### config.mk
export PLATFORM = asap7
export DESIGN_NAME = phase_sequencer
export DESIGN_NICKNAME = d
export VERILOG_FILES = /design/src/rtl/cpu_pkg.sv /design/src/rtl/mem_wait_timer.sv /design/src/rtl/phase_sequencer.sv
export SDC_FILE = /design/constraint.sdc
export NUM_CORES = 1
export LEC_CHECK = 0
export BUFFER_PORTS_ARGS = -buffer_cell BUFx2_ASAP7_75t_R
export CORE_MARGIN = 0.75
export CORE_UTILIZATION = 50
export CORNER = BC
export DETAILED_ROUTE_END_ITERATION = 7
export PLACE_DENSITY = 0.8
export SLEW_MARGIN = 0
export SYNTH_ARGS = -nofsm -noshare
export SYNTH_HDL_FRONTEND = slang
export SYNTH_SLANG_ARGS = --single-unit
### constraint.sdc
# times in ps, capacitances in fF
create_clock -name clk -period 290 [get_ports clk]
set_input_delay 14.5 -clock clk [delete_from_list [all_inputs] [get_ports clk]]
set_output_delay 14.5 -clock clk [all_outputs]
set_load 0.5 [all_outputs]
### src/rtl/cpu_pkg.sv
// ============================================================================
// Module      : cpu_pkg
// Description : Shared phase encodings, sequencer defaults and opcode constants
// Revision    : 1.0 - initial release
// ============================================================================
`default_nettype none

package cpu_pkg;

    localparam logic [3:0] ST_IDLE     = 4'd0;
    localparam logic [3:0] ST_FETCH    = 4'd1;
    localparam logic [3:0] ST_DECODE   = 4'd2;
    localparam logic [3:0] ST_REG_READ = 4'd3;
    localparam logic [3:0] ST_EXECUTE  = 4'd4;
    localparam logic [3:0] ST_MEM      = 4'd5;
    localparam logic [3:0] ST_WB_SEL   = 4'd6;
    localparam logic [3:0] ST_WB       = 4'd7;
    localparam logic [3:0] ST_PC_UPD   = 4'd8;
    localparam logic [3:0] ST_HALTED   = 4'd9;

    typedef enum logic [3:0] {
        S_IDLE     = ST_IDLE,
        S_FETCH    = ST_FETCH,
        S_DECODE   = ST_DECODE,
        S_REG_READ = ST_REG_READ,
        S_EXECUTE  = ST_EXECUTE,
        S_MEM      = ST_MEM,
        S_WB_SEL   = ST_WB_SEL,
        S_WB       = ST_WB,
        S_PC_UPD   = ST_PC_UPD,
        S_HALTED   = ST_HALTED
    } phase_e;

    localparam int         MEM_TIMEOUT_DEFAULT = 15;
    localparam logic [3:0] HALT_OPCODE_DEFAULT = 4'b1111;

    // Opcodes decoded by control_unit
    localparam logic [3:0] OP_ADD  = 4'b0000;
    localparam logic [3:0] OP_SUB  = 4'b0001;
    localparam logic [3:0] OP_AND  = 4'b0010;
    localparam logic [3:0] OP_OR   = 4'b0011;
    localparam logic [3:0] OP_LW   = 4'b1000;
    localparam logic [3:0] OP_SW   = 4'b1001;
    localparam logic [3:0] OP_BEQ  = 4'b1100;
    localparam logic [3:0] OP_HALT = 4'b1111;

endpackage

`default_nettype wire

### src/rtl/mem_wait_timer.sv
// ============================================================================
// Module      : mem_wait_timer
// Description : Counts MEM-phase wait cycles and flags the timeout cycle
// Revision    : 1.0 - initial release
// ============================================================================
`default_nettype none

module mem_wait_timer
    import cpu_pkg::*;
#(
    parameter int MEM_TIMEOUT = MEM_TIMEOUT_DEFAULT
) (
    input  logic clk,
    input  logic rst,
    input  logic clear,
    input  logic count_en,
    output logic expired
);

    localparam int             CW    = $clog2(MEM_TIMEOUT + 1);
    localparam logic [CW-1:0]  LIMIT = CW'(MEM_TIMEOUT - 1);

    logic [CW-1:0] count_q;
    logic [CW-1:0] count_d;

    // Fires on the wait cycle that would be number MEM_TIMEOUT
    assign expired = count_en && !clear && (count_q == LIMIT);

    always_comb begin
        count_d = count_q;
        if (clear) begin
            count_d = '0;
        end else if (count_en && !expired) begin
            count_d = count_q + 1'b1;
        end
    end

    always_ff @(posedge clk or posedge rst) begin
        if (rst) begin
            count_q <= '0;
        end else begin
            count_q <= count_d;
        end
    end

endmodule

`default_nettype wire

### src/rtl/phase_sequencer.sv
// ============================================================================
// Module      : phase_sequencer
// Description : Multi-cycle instruction phase sequencer with MEM timeout
// Revision    : 1.0 - initial release
// ============================================================================
`default_nettype none

module phase_sequencer
    import cpu_pkg::*;
#(
    parameter int         MEM_TIMEOUT = MEM_TIMEOUT_DEFAULT,
    parameter logic [3:0] HALT_OPCODE = HALT_OPCODE_DEFAULT
) (
    input  logic       clk,
    input  logic       rst,
    input  logic       run,
    input  logic       step,
    input  logic       resume,
    input  logic [3:0] opcode,
    input  logic       mem_r_en,
    input  logic       mem_w_en,
    input  logic       reg_w_en,
    input  logic       mem_ready,
    output logic       fetch,
    output logic       decode,
    output logic       reg_rd,
    output logic       execute,
    output logic       access_mem,
    output logic       wb_sel,
    output logic       wb,
    output logic       update_pc,
    output logic [3:0] state,
    output logic       busy,
    output logic       halted,
    output logic       err,
    output logic [7:0] instr_count
);

    phase_e     state_q, state_d;
    logic       err_q, err_d;
    logic       mem_first_q, mem_first_d;
    logic [7:0] instr_count_q, instr_count_d;

    logic w_timer_clear;
    logic w_timer_count_en;
    logic w_timer_expired;

    assign w_timer_clear    = (state_q != S_MEM);
    assign w_timer_count_en = (state_q == S_MEM) && !mem_ready;

    mem_wait_timer #(
        .MEM_TIMEOUT (MEM_TIMEOUT)
    ) u_mem_wait_timer (
        .clk      (clk),
        .rst      (rst),
        .clear    (w_timer_clear),
        .count_en (w_timer_count_en),
        .expired  (w_timer_expired)
    );

    always_comb begin
        state_d       = state_q;
        err_d         = err_q;
        mem_first_d   = 1'b0;
        instr_count_d = instr_count_q;
        case (state_q)
            S_IDLE:     if (run || step) state_d = S_FETCH;
            S_FETCH:    state_d = S_DECODE;
            S_DECODE:   state_d = (opcode == HALT_OPCODE) ? S_HALTED : S_REG_READ;
            S_REG_READ: state_d = S_EXECUTE;
            S_EXECUTE: begin
                if (mem_r_en || mem_w_en) begin
                    state_d     = S_MEM;
                    mem_first_d = 1'b1;
                end else if (reg_w_en) begin
                    state_d = S_WB_SEL;
                end else begin
                    state_d = S_PC_UPD;
                end
            end
            S_MEM: begin
                // A late mem_ready still beats a timeout in the same cycle
                if (mem_ready) begin
                    state_d = reg_w_en ? S_WB_SEL : S_PC_UPD;
                end else if (w_timer_expired) begin
                    state_d = S_HALTED;
                    err_d   = 1'b1;
                end
            end
            S_WB_SEL:   state_d = S_WB;
            S_WB:       state_d = S_PC_UPD;
            S_PC_UPD: begin
                instr_count_d = instr_count_q + 8'd1;
                state_d       = run ? S_FETCH : S_IDLE;
            end
            S_HALTED: begin
                if (resume) begin
                    state_d = S_IDLE;
                    err_d   = 1'b0;
                end
            end
            default:    state_d = S_IDLE;
        endcase
    end

    always_ff @(posedge clk or posedge rst) begin
        if (rst) begin
            state_q       <= S_IDLE;
            err_q         <= 1'b0;
            mem_first_q   <= 1'b0;
            instr_count_q <= 8'd0;
        end else begin
            state_q       <= state_d;
            err_q         <= err_d;
            mem_first_q   <= mem_first_d;
            instr_count_q <= instr_count_d;
        end
    end

    always_comb begin
        fetch      = (state_q == S_FETCH);
        decode     = (state_q == S_DECODE);
        reg_rd     = (state_q == S_REG_READ);
        execute    = (state_q == S_EXECUTE);
        access_mem = (state_q == S_MEM) && mem_first_q;
        wb_sel     = (state_q == S_WB_SEL);
        wb         = (state_q == S_WB);
        update_pc  = (state_q == S_PC_UPD);
        busy       = (state_q != S_IDLE) && (state_q != S_HALTED);
        halted     = (state_q == S_HALTED);
    end

    assign state       = state_q;
    assign err         = err_q;
    assign instr_count = instr_count_q;

endmodule

`default_nettype wire

# Yosys cells after proc, flatten, opt, wreduce, memory -nomap -nowiden
# Cells that the tools add are included.
# totals
reg_bits,18
output_inout_bits,23
elab_cells,59
# op_classes
n_addsub,2
n_eq_ne,18
n_mux,17
reduce_logical,17
# op_table
operator,count
$pmux W4 S10,1
$mux W4,9
$eq A4 B3 Y1 const B,4
$eq A4 B4 Y1 const B,4
$add A8 B1 Y8 const B,1
$eq A4 B2 Y1 const B,2
$logic_and A1 B1 Y1,6
$mux W1,6
$ne A2 B2 Y1 const B,3
$add A4 B1 Y4 const B,1
$eq A4 B1 Y1 const B,1
$logic_not A4 Y1,1
$ne A4 B3 Y1 const B,1
$ne A4 B4 Y1 const B,1
$reduce_and A4 Y1,1
$reduce_bool A2 Y1,2
$reduce_bool A4 Y1,1
$logic_not A1 Y1,3
$ne A3 B2 Y1 const B,1
$reduce_and A3 Y1,1
$logic_or A1 B1 Y1,2
$ne A2 B1 Y1 const B,1
$pmux W1 S2,1

# Depth between registers and ports, before layout
# Gate-level depths: netlist of run 1.
# logic_depth
depth_word,8
mapped_depth,6

# By module
# Synthesis of run 1 repeated with hierarchy kept, for this count alone.
# hier_totals
hier_cells,127
hier_area_um2,16.665
# modules_own_cells
module,n_inst,cells_per_inst,area_per_inst_um2,seq_area_each_um2
phase_sequencer,1,101,13.166,5.307
mem_wait_timer,1,26,3.499,1.516

# Worst setup path before layout of run 1
# No wires, ideal clock.
# synth_path
path_type,reg2reg
start,register instr_count_q[0] (netlist: instr_count[0])
end,register instr_count_q[7] (netlist: instr_count[7])
setup_time_ps,15.2
arrival_ps,159.7
setup_slack_ps,115.1
stages_incl_launch_ff,5
n_path_buf,0
synth_period_minus_slack_ps,174.9
cell_sequence,DFFASRHQNx1 OR2x2 OR5x2 OR5x1 XNOR2x1
# synth_via
elab_chain_cells,1
# synth_rtl
element,line,rtl
"start, declared",phase_sequencer.sv:42,"logic [7:0] instr_count_q, instr_count_d;"
"start signal, assigned",phase_sequencer.sv:116,instr_count_q <= instr_count_d;
$add A8 B1 Y8,phase_sequencer.sv:93,instr_count_d = instr_count_q + 8'd1;
# Every way passes these cells.
# A chain may end at the register's enable or synchronous reset.

# Final worst setup path of run 1
# layout_path
start,register state_q[1] (netlist: state[1])
end,output access_mem
# layout_via
elab_chain_cells,2
# layout_rtl
element,line,rtl
"start, declared",phase_sequencer.sv:39,"phase_e state_q, state_d;"
"start signal, assigned",phase_sequencer.sv:113,state_q <= state_d;
$eq A4 B3 Y1,phase_sequencer.sv:125,access_mem = (state_q == S_MEM) && mem_first_q;
$logic_and A1 B1 Y1,phase_sequencer.sv:125,
"end, declared",phase_sequencer.sv:28,"output logic access_mem,"
# Every way passes these cells.

==> run summary, run 1 <==
outcome - finished, final reports clean
Clk Latency, worst-skew pair - 33 ps
Tcrit/Tclk final - 70.2%
Worst Clk Skew - 2.55 ps
crit-path max cell delay - 73 ps
IO Port Bufs - 35
clk buf depth - 2
RePlAce Congestion - 0.495
Die Ht - 7.17 um
Post-DP HPWL - 242 um
H-tree levels - 1
RSZ-0062 raised after global routing - no
Via density - 5.93
area of the multi-input gates - 7.77 um^2
synth warn - 1
Slew HR - 66.2%
CP required - 276 ps
M3 routed WL - 150 um
ranking of synthesized cells by area - DFFASRHQNx1, AND3x1, AND2x2
synthesized-area fraction occupied by adder cells - 0%
post-synth top area cell - DFFASRHQNx1
Synth Instances - 115
dominant synthesized flop cell - DFFASRHQNx1
Clock power frac - 14.6%
pwr/cell area - 19500 nW/um^2
cell chain of the critical path - INVx2 > OR4x2 > NOR2x1 > BUFx2
Mean Syn Cell Area - 0.140 um^2
Global Route Usage Sum - 7.53%
largest family of logic cells by synthesized area - simple AND/OR/NAND/NOR gates
Filler cells - 176
largest net degree at the start of global routing - 19
Post-Route WL - 296 um
grt ovf - 0
share of cells above drive strength 1 - 43.1%
wire per inst - 1.43 um
Max Cap Viol - 0
vias in the first global route - 1241
post-synthesis xor/xnor area fraction - 7.25%
Crit-path slowest cell - DFFASRHQNx1
WL M4 - 26 um
Hold Path Class - input port to flop
# setup viols final - 0
initial core utilization - 53.0%
TritonCTS Buffers - 3
die area - 51.4 um^2
post-place instance area - 20.0 um^2
sequential power share - 36.2%
Comb pwr share - 49.2%
Post-Syn Area - 16.1 um^2
ant diodes - 0
maximum clock rate - 4910 MHz
CP max FO - 11
die width - 7.17 um
sequential fraction of the synthesis area - 42.4%
min cycle time layout - 204 ps
FF+latch area - 6.82 um^2
compound-cell area share of the yosys netlist - 11.2%
#FFs+latches synth - 18
first-pass GRT wire length - 508 um
commonest cells after routing, fill and taps aside - BUFx2, DFFASRHQNx1, TIEHIx1
Netlist cell types - 34
Critical Path Source Type - flop
number of hold violations in the final report - 0
Least-Margin Pin Slew - 108 ps
Vias - 1228
Area Growth Syn to Fin - 27.5%
# clock sinks - 18
Arr. time, crit path - 189 ps
post-layout instance area - 20.5 um^2
P_sw - 160 uW
root cell of the clock tree - BUFx2
sw frac - 40.0%
I/O Pins - 36
post-cts sizing count - 0
antenna viol nets, final - 0
Synth top area share - 42.4%
M2 wire length - 105 um
setup TNS - 0 ps
IR drop worst, VDD - 11.7 mV
simple-gate area share of the yosys netlist - 29.9%
Int Pwr - 240 uW
CTS tree - built
DRC Markers - 0
fin. max-slew vios - 0
WS Path Type - flop to output port
Detailed Routing Iterations Pass 1 - 2
Critical Path End Type - output port
Lkg Pwr - 0.0104 uW
Reg clk slew, reported paths - 22 ps
DR iter-0 viols - 35
most common cell after layout, fill and taps aside - BUFx2
Core Box Area - 30.3 um^2
Nets - 181
Rows - 20
share of flip-flops with an asynchronous set or reset - 100%
-- routing by layer --
layer / up-vias / track usage (%) / share of wire, %
M2: 643 / 16.8 / 35
M4: 28 / 2.25 / 8.8
M5: 0 / 2.15 / 4.4
M1: 474 / - / -
M3: 83 / 15.6 / 51
M6: 0 / 0 / 0
M7: - / 0 / 0
-- sequential cells by signal, indices dropped and copies added, names as in the netlist --
name and cells:
state 4, instr_count 8, u_mem_wait_timer.count_q 4, mem_first_q 1, err 1
-- repair_timing --
action                                 4_1_cts  5_1_grt
setup buffers                                0        0
hold buffers                                 2        0
endpoints found under the hold margin        2        0
-- power by group through the flow --
stage / combinational (uW) / sequential, uW / clock, uW
after floorplan: 180 / 120 / 0
after global placement: 194 / 146 / 0
after detailed placement: 196 / 147 / 0
after CTS: 197 / 145 / 59.5
after global routing: 207 / 148 / 61.8
final: 197 / 145 / 58.5
-- metrics by stage --
step	hold slack, ps	total power [uW]	instances	utilization (%)	setup WS, ps
final	1.30	400	207	67.6	86.3
after global routing	0.738	417	207	67.6	79.5
after CTS	0.524	401	207	67.6	87.6
after detailed placement	24.8	343	201	65.8	94.3
after global placement	25.0	340	201	65.8	96.6
after floorplan	10.3	300	132	-	115
-- cell usage after synthesis (all sizes together), types with 2 or more instances --
| library cell | count |
|---|---|
| INV | 18 |
| OR3 | 4 |
| NOR2 | 4 |
| XNOR2 | 6 |
| OR2 | 4 |
| AO21 | 4 |
| AO32 | 2 |
| OAI21 | 4 |
| DFFASRHQN | 18 |
| AND2 | 8 |
| AND5 | 2 |
| OR5 | 2 |
| NAND2 | 4 |
| BUF | 6 |
| AND4 | 4 |
| AND3 | 9 |
| OR4 | 7 |
| OA21 | 2 |
-- worst paths after layout --
path,start,endpoint,slack (ps),depth (start not counted)
min in group asynchronous,rst,u_mem_wait_timer.count_q[3]$_DFFE_PP0P_,2,2
max in group asynchronous,rst,state[1]$_DFFE_PP0P_,268,2
hold reg to reg,err$_DFFE_PP0P_,err$_DFFE_PP0P_,39,1
setup reg to reg,state[1]$_DFFE_PP0P_,instr_count[7]$_DFFE_PP0P_,91,4
hold / removal,reg_w_en,state[1]$_DFFE_PP0P_,1,2
setup / recovery,state[1]$_DFFE_PP0P_,access_mem,86,4
-- area by class of cell --
type | count | share of cell area (%)
multi-input combinational | 72 | 37.9
sequential | 18 | 33.3
clock buffer | 4 | 1.92
timing repair buffer | 37 | 13.2
tap | 40 | 5.69
tie | 18 | 3.84
inverter | 18 | 4.20
-- logic make-up after synthesis --
| kind of cell | count (synthesis) |
|---|---|
| xor gates and xnor gates | 7 |
| and+or+nand+nor | 49 |
| DFF | 18 |
| AOI/OAI and AO/OA | 16 |
| buffers and inverters | 24 |
| other | 1 |
-- critical path, delay by kind of cell (launching register included) --
kind | cells | cell delay (ps)
and+or+nand+nor | 2 | 46
DFF | 1 | 73
buffers and inverters | 2 | 36
Note: power is estimated with default switching activity, not from simulation.
==> run 2: changes to the inputs <==
- ABC_AREA: unset -> 1
- CORE_UTILIZATION: 50 -> 49
- PLACE_DENSITY: 0.8 -> 0.79
- clock period: 290 -> 165 ps (I/O delays scaled with it)
==> run 2 against run 1 <==
Effect of this change: largest cell class unchanged; the run now ends with negative setup slack unresolved; clock skew rose by 0.10 ps; hold slack improved by 0.36 ps; die area rose by 20%; cell count rose by 40%; critical path type is now flop to flop; flip-flop and latch count did not move; via count rose by 25%.
==> run summary, run 2 <==
Clock power frac - 11.0% (-3.6 points)
wire per inst - 1.35 um (-5.9%)
Post-DP HPWL - 289 um (+19%)
total power - 959 uW (+140%)
commonest cells after routing, fill and taps aside - BUFx2, BUFx3, NAND2x1
Die Ht - 7.84 um (+9.4%)
Crit-path slowest cell - DFFASRHQNx1
CTS tree - built
Post-Route WL - 389 um (+31%)
M2 wire length - 140 um (+33%)
share of flip-flops with an asynchronous set or reset - 100% (unchanged)
setup TNS - -91.3 ps (-91.3 ps)
Slew HR - 62.8% (-3.4 points)
Global Route Usage Sum - 8.44% (+0.92 points)
crit-path max cell delay - 48 ps (-25 ps)
setup ws final - -10.3 ps (-96.6 ps)
dominant synthesized flop cell - DFFASRHQNx1
Nets - 257 (+42%)
IO Port Bufs - 35 (unchanged)
count leader, synth - NAND2x1
min-delay src - resume
grt ovf - 0 (unchanged)
vias in the first global route - 1529 (+23%)
ranking of synthesized cells by area - DFFASRHQNx1, NAND2x1, NOR2x1
Worst Path Buf+Inv - 3 (+1)
RePlAce Congestion - 0.505 (+2.1%)
DRC Markers - 0 (unchanged)
Hold Path Class - input port to flop
die width - 7.84 um (+9.4%)
first-pass GRT wire length - 641 um (+26%)
Lkg Pwr - 0.0175 uW (+67%)
Max Cap Viol - 0 (unchanged)
Int Pwr - 545 uW (+130%)
Arr. time, crit path - 199 ps (+10 ps)
commonest cells in the netlist - NAND2x1, INVx1, NOR2x1
antenna viol nets, final - 0 (unchanged)
M3 routed WL - 204 um (+36%)
sequential power share - 22.0% (-14 points)
Synth Instances - 152 (+32%)
number of hold violations in the final report - 0 (unchanged)
Placement Setup Slack - -0.765 ps (-95.1 ps)
reg-to-reg critical path startpoint - state[1]$_DFFE_PP0P_
Post-Syn Area - 19.7 um^2 (+23%)
Filler cells - 210 (+19%)
Area Growth Syn to Fin - 46.7%
Hold Path End - err$_DFFE_PP0P_
Netlist cell types - 22 (-35%)
cell chain of the critical path - BUFx3 > INVx4 > NOR2x2 > NAND2x2 > BUFx3 > NOR2x2 > NAND2x2 > NOR2x1 > AOI21x1
IR drop worst, VDD - 7.20 mV (-39%)
# placed instances - 263 (+31%)
max reg flops - 8 (unchanged)
post-synth top area cell - DFFASRHQNx1
sw frac - 43.1% (+3.1 points)
die area - 61.5 um^2 (+20%)
initial core utilization - 50.2% (-2.8 points)
DR iter-0 viols - 12 (-66%)
synth warn - 1 (unchanged)
Reg clk slew, reported paths - 24 ps (+2 ps)
post-layout instance area - 28.9 um^2 (+41%)
pwr/cell area - 33200 nW/um^2 (+70%)
Clk Latency, worst-skew pair - 34 ps (about the same)
Via density - 5.30 (-11%)
min cycle time layout - 175 ps
sequential fraction of the synthesis area - 34.6% (-7.8 points)
FF-to-FF End - u_mem_wait_timer.count_q[0]$_DFFE_PP0P_
failing checks - negative setup slack
Worst R2R Path Depth - 9 (+5)
Rows - 23 (+15%)
# setup viols final - 15 (+15)
top cell family by delay on the critical path - simple AND/OR/NAND/NOR gates
clk buf depth - 2 (unchanged)
#FFs+latches synth - 18 (unchanged)
Cells on Worst Hold Path - 4 (+2)
fin. max-slew vios - 0 (unchanged)
maximum clock rate - 5710 MHz
Mean Syn Cell Area - 0.130 um^2 (-7.3%)
Worst R2R Setup Slack - -10 ps (-101 ps)
RSZ-0062 raised after global routing - yes
most common cell after layout, fill and taps aside - BUFx2
Worst Clk Skew - 2.65 ps (+0.102 ps)
# clock sinks - 18 (unchanged)
outcome - finished, violations left
Detailed Routing Iterations Pass 1 - 2 (unchanged)
H-tree levels - 1 (unchanged)
Vias - 1532 (+25%)
I/O Pins - 36 (unchanged)
share of cells above drive strength 1 - 45.7% (+2.6 points)
WS Path Type - flop to flop
root cell of the clock tree - BUFx2
Least-Margin Pin Slew - 119 ps (+10.9 ps)
Synth top area share - 34.6% (-7.8 points)
Tcrit/Tclk final - 106%
TritonCTS Buffers - 3 (unchanged)
Core Box Area - 39.2 um^2 (+29%)
ant diodes - 0 (unchanged)
WL M4 - 23 um (-12%)
Comb pwr share - 66.9% (+18 points)
P_sw - 414 uW (+160%)
Layout Cells excl Fill - 289 (+40%)
post-place instance area - 25.5 um^2 (+28%)
Critical Path End Type - flop
CP max FO - 4 (-7)
CP required - 189 ps (-87 ps)
largest net degree at the start of global routing - 19 (unchanged)
Critical Path Source Type - flop
-- run 2: cell count changes after synthesis, sizes merged, moves of 6 or more --
cell,before,now
AND3,9,2
BUF,6,0
XOR2,1,8
NOR2,4,27
NAND2,4,32
AOI21,0,9
NAND3,1,9
INV,18,29
-- run 2: cell type report --
type / instances / area [um^2] / share of cell area, %
Multi-Input combinational cell: 104 / 12.1 / 41.7
Sequential cell: 18 / 6.82 / 23.6
Timing Repair Buffer: 70 / 6.05 / 20.9
Inverter: 29 / 1.46 / 5.04
Tap cell: 46 / 1.34 / 4.64
Tie cell: 18 / 0.787 / 2.72
Clock buffer: 4 / 0.394 / 1.36
-- run 2: what timing repair did --
action                                 in CTS  in global routing
setup endpoints to repair                  14                 22
pin swaps                                   5                  6
cloned                                      0                  0
endpoints found under the hold margin      11                  0
setup buffers                              15                  4
gates resized for setup                    20                  7
hold buffers                                4                  0
-- run 2: cell families after synthesis --
family,synth area share (%)
compound gates,9.54
xor+xnor,7.32
buf+inv,7.10
flops,34.6
other cells,0.222
simple gates,41.2
-- run 2: tightest hold or removal path: stages --
cell and delay [ps]:
BUFx2 10, BUFx2 12, AO21x1 14, OAI21x1 5
-- run 2: worst max path at each step --
stage	from	to	slack, ps	cells after the start
after detailed placement	state[1]$_DFFE_PP0P_	instr_count[6]$_DFFE_PP0P_	-0.8	6
final	state[1]$_DFFE_PP0P_	u_mem_wait_timer.count_q[0]$_DFFE_PP0P_	-10	9
after global routing	state[1]$_DFFE_PP0P_	access_mem	-17	7
after CTS	state[2]$_DFFE_PP0P_	busy	-11	6
after global placement	state[1]$_DFFE_PP0P_	instr_count[6]$_DFFE_PP0P_	0.3	6
after floorplan	state[1]$_DFFE_PP0P_	instr_count[2]$_DFFE_PP0P_	-9	6
-- run 2: routing by layer --
layer / vias to the layer above / share of wire, % / global-route usage, %
M1: 623 / - / -
M2: 811 / 36 / 18.0
M3: 69 / 52 / 18.1
M4: 29 / 5.9 / 1.61
M5: 0 / 5.1 / 3.25
M6: 0 / 0 / 0
M7: - / 0 / 0
-- run 2: per-stage QoR --
stage,hold slack [ps],utilization [%]
after global placement,29.6,65.0
after floorplan,15.2,-
after CTS,1.80,72.4
after global routing,2.09,73.7
after detailed placement,29.3,65.0
final,1.66,73.7
-- run 2: power by group through the flow --
stage	clock network, uW	logic (uW)	registers, uW
CTS	107	615	211
detailed placement	0	501	225
finish	106	642	211
floorplan	0	317	236
global placement	0	499	224
global route	113	670	215
==> run 3: changes to the inputs <==
- CORE_UTILIZATION: 49 -> 50
- PLACE_DENSITY: 0.79 -> 0.78
- clock period: 165 -> 175 ps (I/O delays scaled with it)
==> run 3 against run 2 <==
Effect of this change: core utilization grew 1.0 points; sequential power fell by 3%; non-clock buffer count did not move; critical endpoint is now busy; first-iteration DRC count is 17% lower; clock skew rose by 1.3 ps; cell area grew 0.55%; power is 0.31% higher; combinational power grew 2%; flip-flop and latch count did not move; die area fell by 1.6%; the flow finishes with violations (negative hold slack, negative setup slack); clock-buffer cell count stayed put; worst setup slack better by 2.0 ps.
==> run summary, run 3 (same netlist as run 2, synthesis figures left out) <==
Tcrit/Tclk final - 105%
sequential power share - 21.2% (-0.8 points)
failing checks - negative hold slack, negative setup slack
Via density - 5.48 (+3.4%)
crit path from - state[1]$_DFFE_PP0P_
Int Pwr - 545 uW (about the same)
total power - 962 uW (+0.31%)
setup ws final - -8.23 ps (+2.04 ps)
Max Cap Viol - 0 (unchanged)
Reg clk slew, reported paths - 26 ps (+2 ps)
Post-Route WL - 439 um (+13%)
Arr. time, crit path - 174 ps (-24 ps)
fin. max-slew vios - 0 (unchanged)
FF+latch area - 6.82 um^2 (unchanged)
WS Path Type - flop to output port
max reg flops - 8 (unchanged)
P_sw - 417 uW (+0.71%)
sw frac - 43.3% (+0.17 points)
share of cells above drive strength 1 - 46.1% (+0.41 points)
min-delay src - mem_w_en
clk buf depth - 2 (unchanged)
Cells on Worst Hold Path - 4 (unchanged)
area of the multi-input gates - 12.0 um^2 (-0.60%)
Filler cells - 200 (-4.8%)
vias in the first global route - 1554 (+1.6%)
reg-to-reg critical path startpoint - state[1]$_DFFE_PP0P_
H-tree levels - 1 (unchanged)
maximum clock rate - 5460 MHz
# clock sinks - 18 (unchanged)
Worst R2R Path Depth - 7 (-2)
Critical Path Source Type - flop
Area Growth Syn to Fin - 47.5%
root cell of the clock tree - BUFx2
antenna viol nets, final - 0 (unchanged)
Comb pwr share - 68.2% (+1.3 points)
die area - 60.5 um^2 (-1.6%)
post-place instance area - 25.1 um^2 (-1.4%)
# setup viols final - 8 (-7)
Hold Path Class - input port to flop
Clk Latency, worst-skew pair - 35 ps (+2 ps)
CTS tree - built
ant diodes - 0 (unchanged)
Nets - 257 (unchanged)
Core Box Area - 38.9 um^2 (-0.85%)
Critical Path End Type - output port
I/O Pins - 36 (unchanged)
Lkg Pwr - 0.0175 uW (+0.12%)
RePlAce Congestion - 0.513 (+1.5%)
Global Route Usage Sum - 9.16% (+0.71 points)
CP required - 166 ps (-22 ps)
Vias - 1584 (+3.4%)
pwr/cell area - 33100 nW/um^2 (-0.25%)
initial core utilization - 50.7% (+0.43 points)
outcome - finished, violations left
Layout Cells excl Fill - 289 (unchanged)
RSZ-0062 raised after global routing - yes
Fin Hold WS - -0.815 ps (-2.47 ps)
grt ovf - 0 (unchanged)
largest net degree at the start of global routing - 19 (unchanged)
Worst Clk Skew - 3.92 ps (+1.26 ps)
Slew HR - 65.1% (+2.3 points)
first-pass GRT wire length - 678 um (+5.8%)
DR iter-0 viols - 10 (-2)
Least-Margin Pin Slew - 112 ps (-7.32 ps)
wire per inst - 1.52 um (+13%)
# placed instances - 259 (-1.5%)
Clock power frac - 10.6% (-0.4 points)
DRC Markers - 0 (unchanged)
Rows - 23 (unchanged)
Post-DP HPWL - 310 um (+7.3%)
die width - 7.78 um (-0.82%)
commonest cells after routing, fill and taps aside - BUFx2, NAND2x1, BUFx3
Detailed Routing Iterations Pass 1 - 4 (+2)
post-layout instance area - 29.1 um^2 (+0.55%)
IO Port Bufs - 35 (unchanged)
IR drop worst, VDD - 7.17 mV (-0.39%)
CP max FO - 4 (unchanged)
Die Ht - 7.78 um (-0.82%)
most common cell after layout, fill and taps aside - BUFx2
number of hold violations in the final report - 2 (+2)
min cycle time layout - 183 ps
TritonCTS Buffers - 3 (unchanged)
-- run 3: cell count changes in the layout (fill, tap and decap cells not counted), moves of 2 or more --
cell,before,now
BUFx6f,7,11
NAND2x1,28,26
NAND2x2,4,6
BUFx3,30,25
-- run 3: cell type report --
type	count	share of cell area, %
clock buffers	4	1.35
inverters	29	5.07
multi-input cells	104	41.2
flip-flops and latches	18	23.5
well taps	46	4.61
tie cells	18	2.71
repair buffers	70	21.6
-- run 3: power groups by stage --
stage | Combinational [uW] | Sequential [uW] | Clock (uW)
floorplan | 299 | 223 | 0
global placement | 445 | 215 | 0
detailed placement | 453 | 216 | 0
CTS | 564 | 206 | 99.5
global route | 679 | 208 | 105
finish | 656 | 204 | 102
-- run 3: metal layers --
layer  up-vias  wire, um  global-route usage, %
M3          78       255                   21.7
M5           0        22                   4.25
M2         852       133                   16.5
M7           -         0                      0
M1         624         -                      -
M6           0         0                      0
M4          30        27                   1.70
-- run 3: path summary, 6_finish.rpt --
kind | end | slack, ps
max | busy | -8
min | state[1]$_DFFE_PP0P_ | -0.8
max reg2reg | instr_count[6]$_DFFE_PP0P_ | -5
min reg2reg | instr_count[4]$_DFFE_PP0P_ | 44
max in group asynchronous | err$_DFFE_PP0P_ | 146
min in group asynchronous | u_mem_wait_timer.count_q[1]$_DFFE_PP0P_ | 8
-- run 3: repair_timing --
action	CTS	global route
endpoints found under the setup margin	8	19
setup buffers	15	8
gates cloned	0	0
pin swaps	6	10
hold buffers	3	0
endpoints found under the hold margin	12	0
gates resized for setup	12	18
-- run 3: critical path, stage by stage, from the launching register on --
cell and delay (ps):
DFFASRHQNx1 61, INVx4 12, NOR2x2 11, BUFx6f 16, AND2x4 15, AOI21x1 9
BUFx3 14
-- run 3: per-stage QoR --
stage | util, % | setup slack, ps | TNS [ps]
final | 74.7 | -8.23 | -29.7
after global routing | 74.7 | -12.1 | -85.3
after CTS | 71.4 | -4.94 | -12.8
after detailed placement | 64.6 | 4.23 | 0
after global placement | 64.6 | 5.53 | 0
after floorplan | - | 0.468 | 0
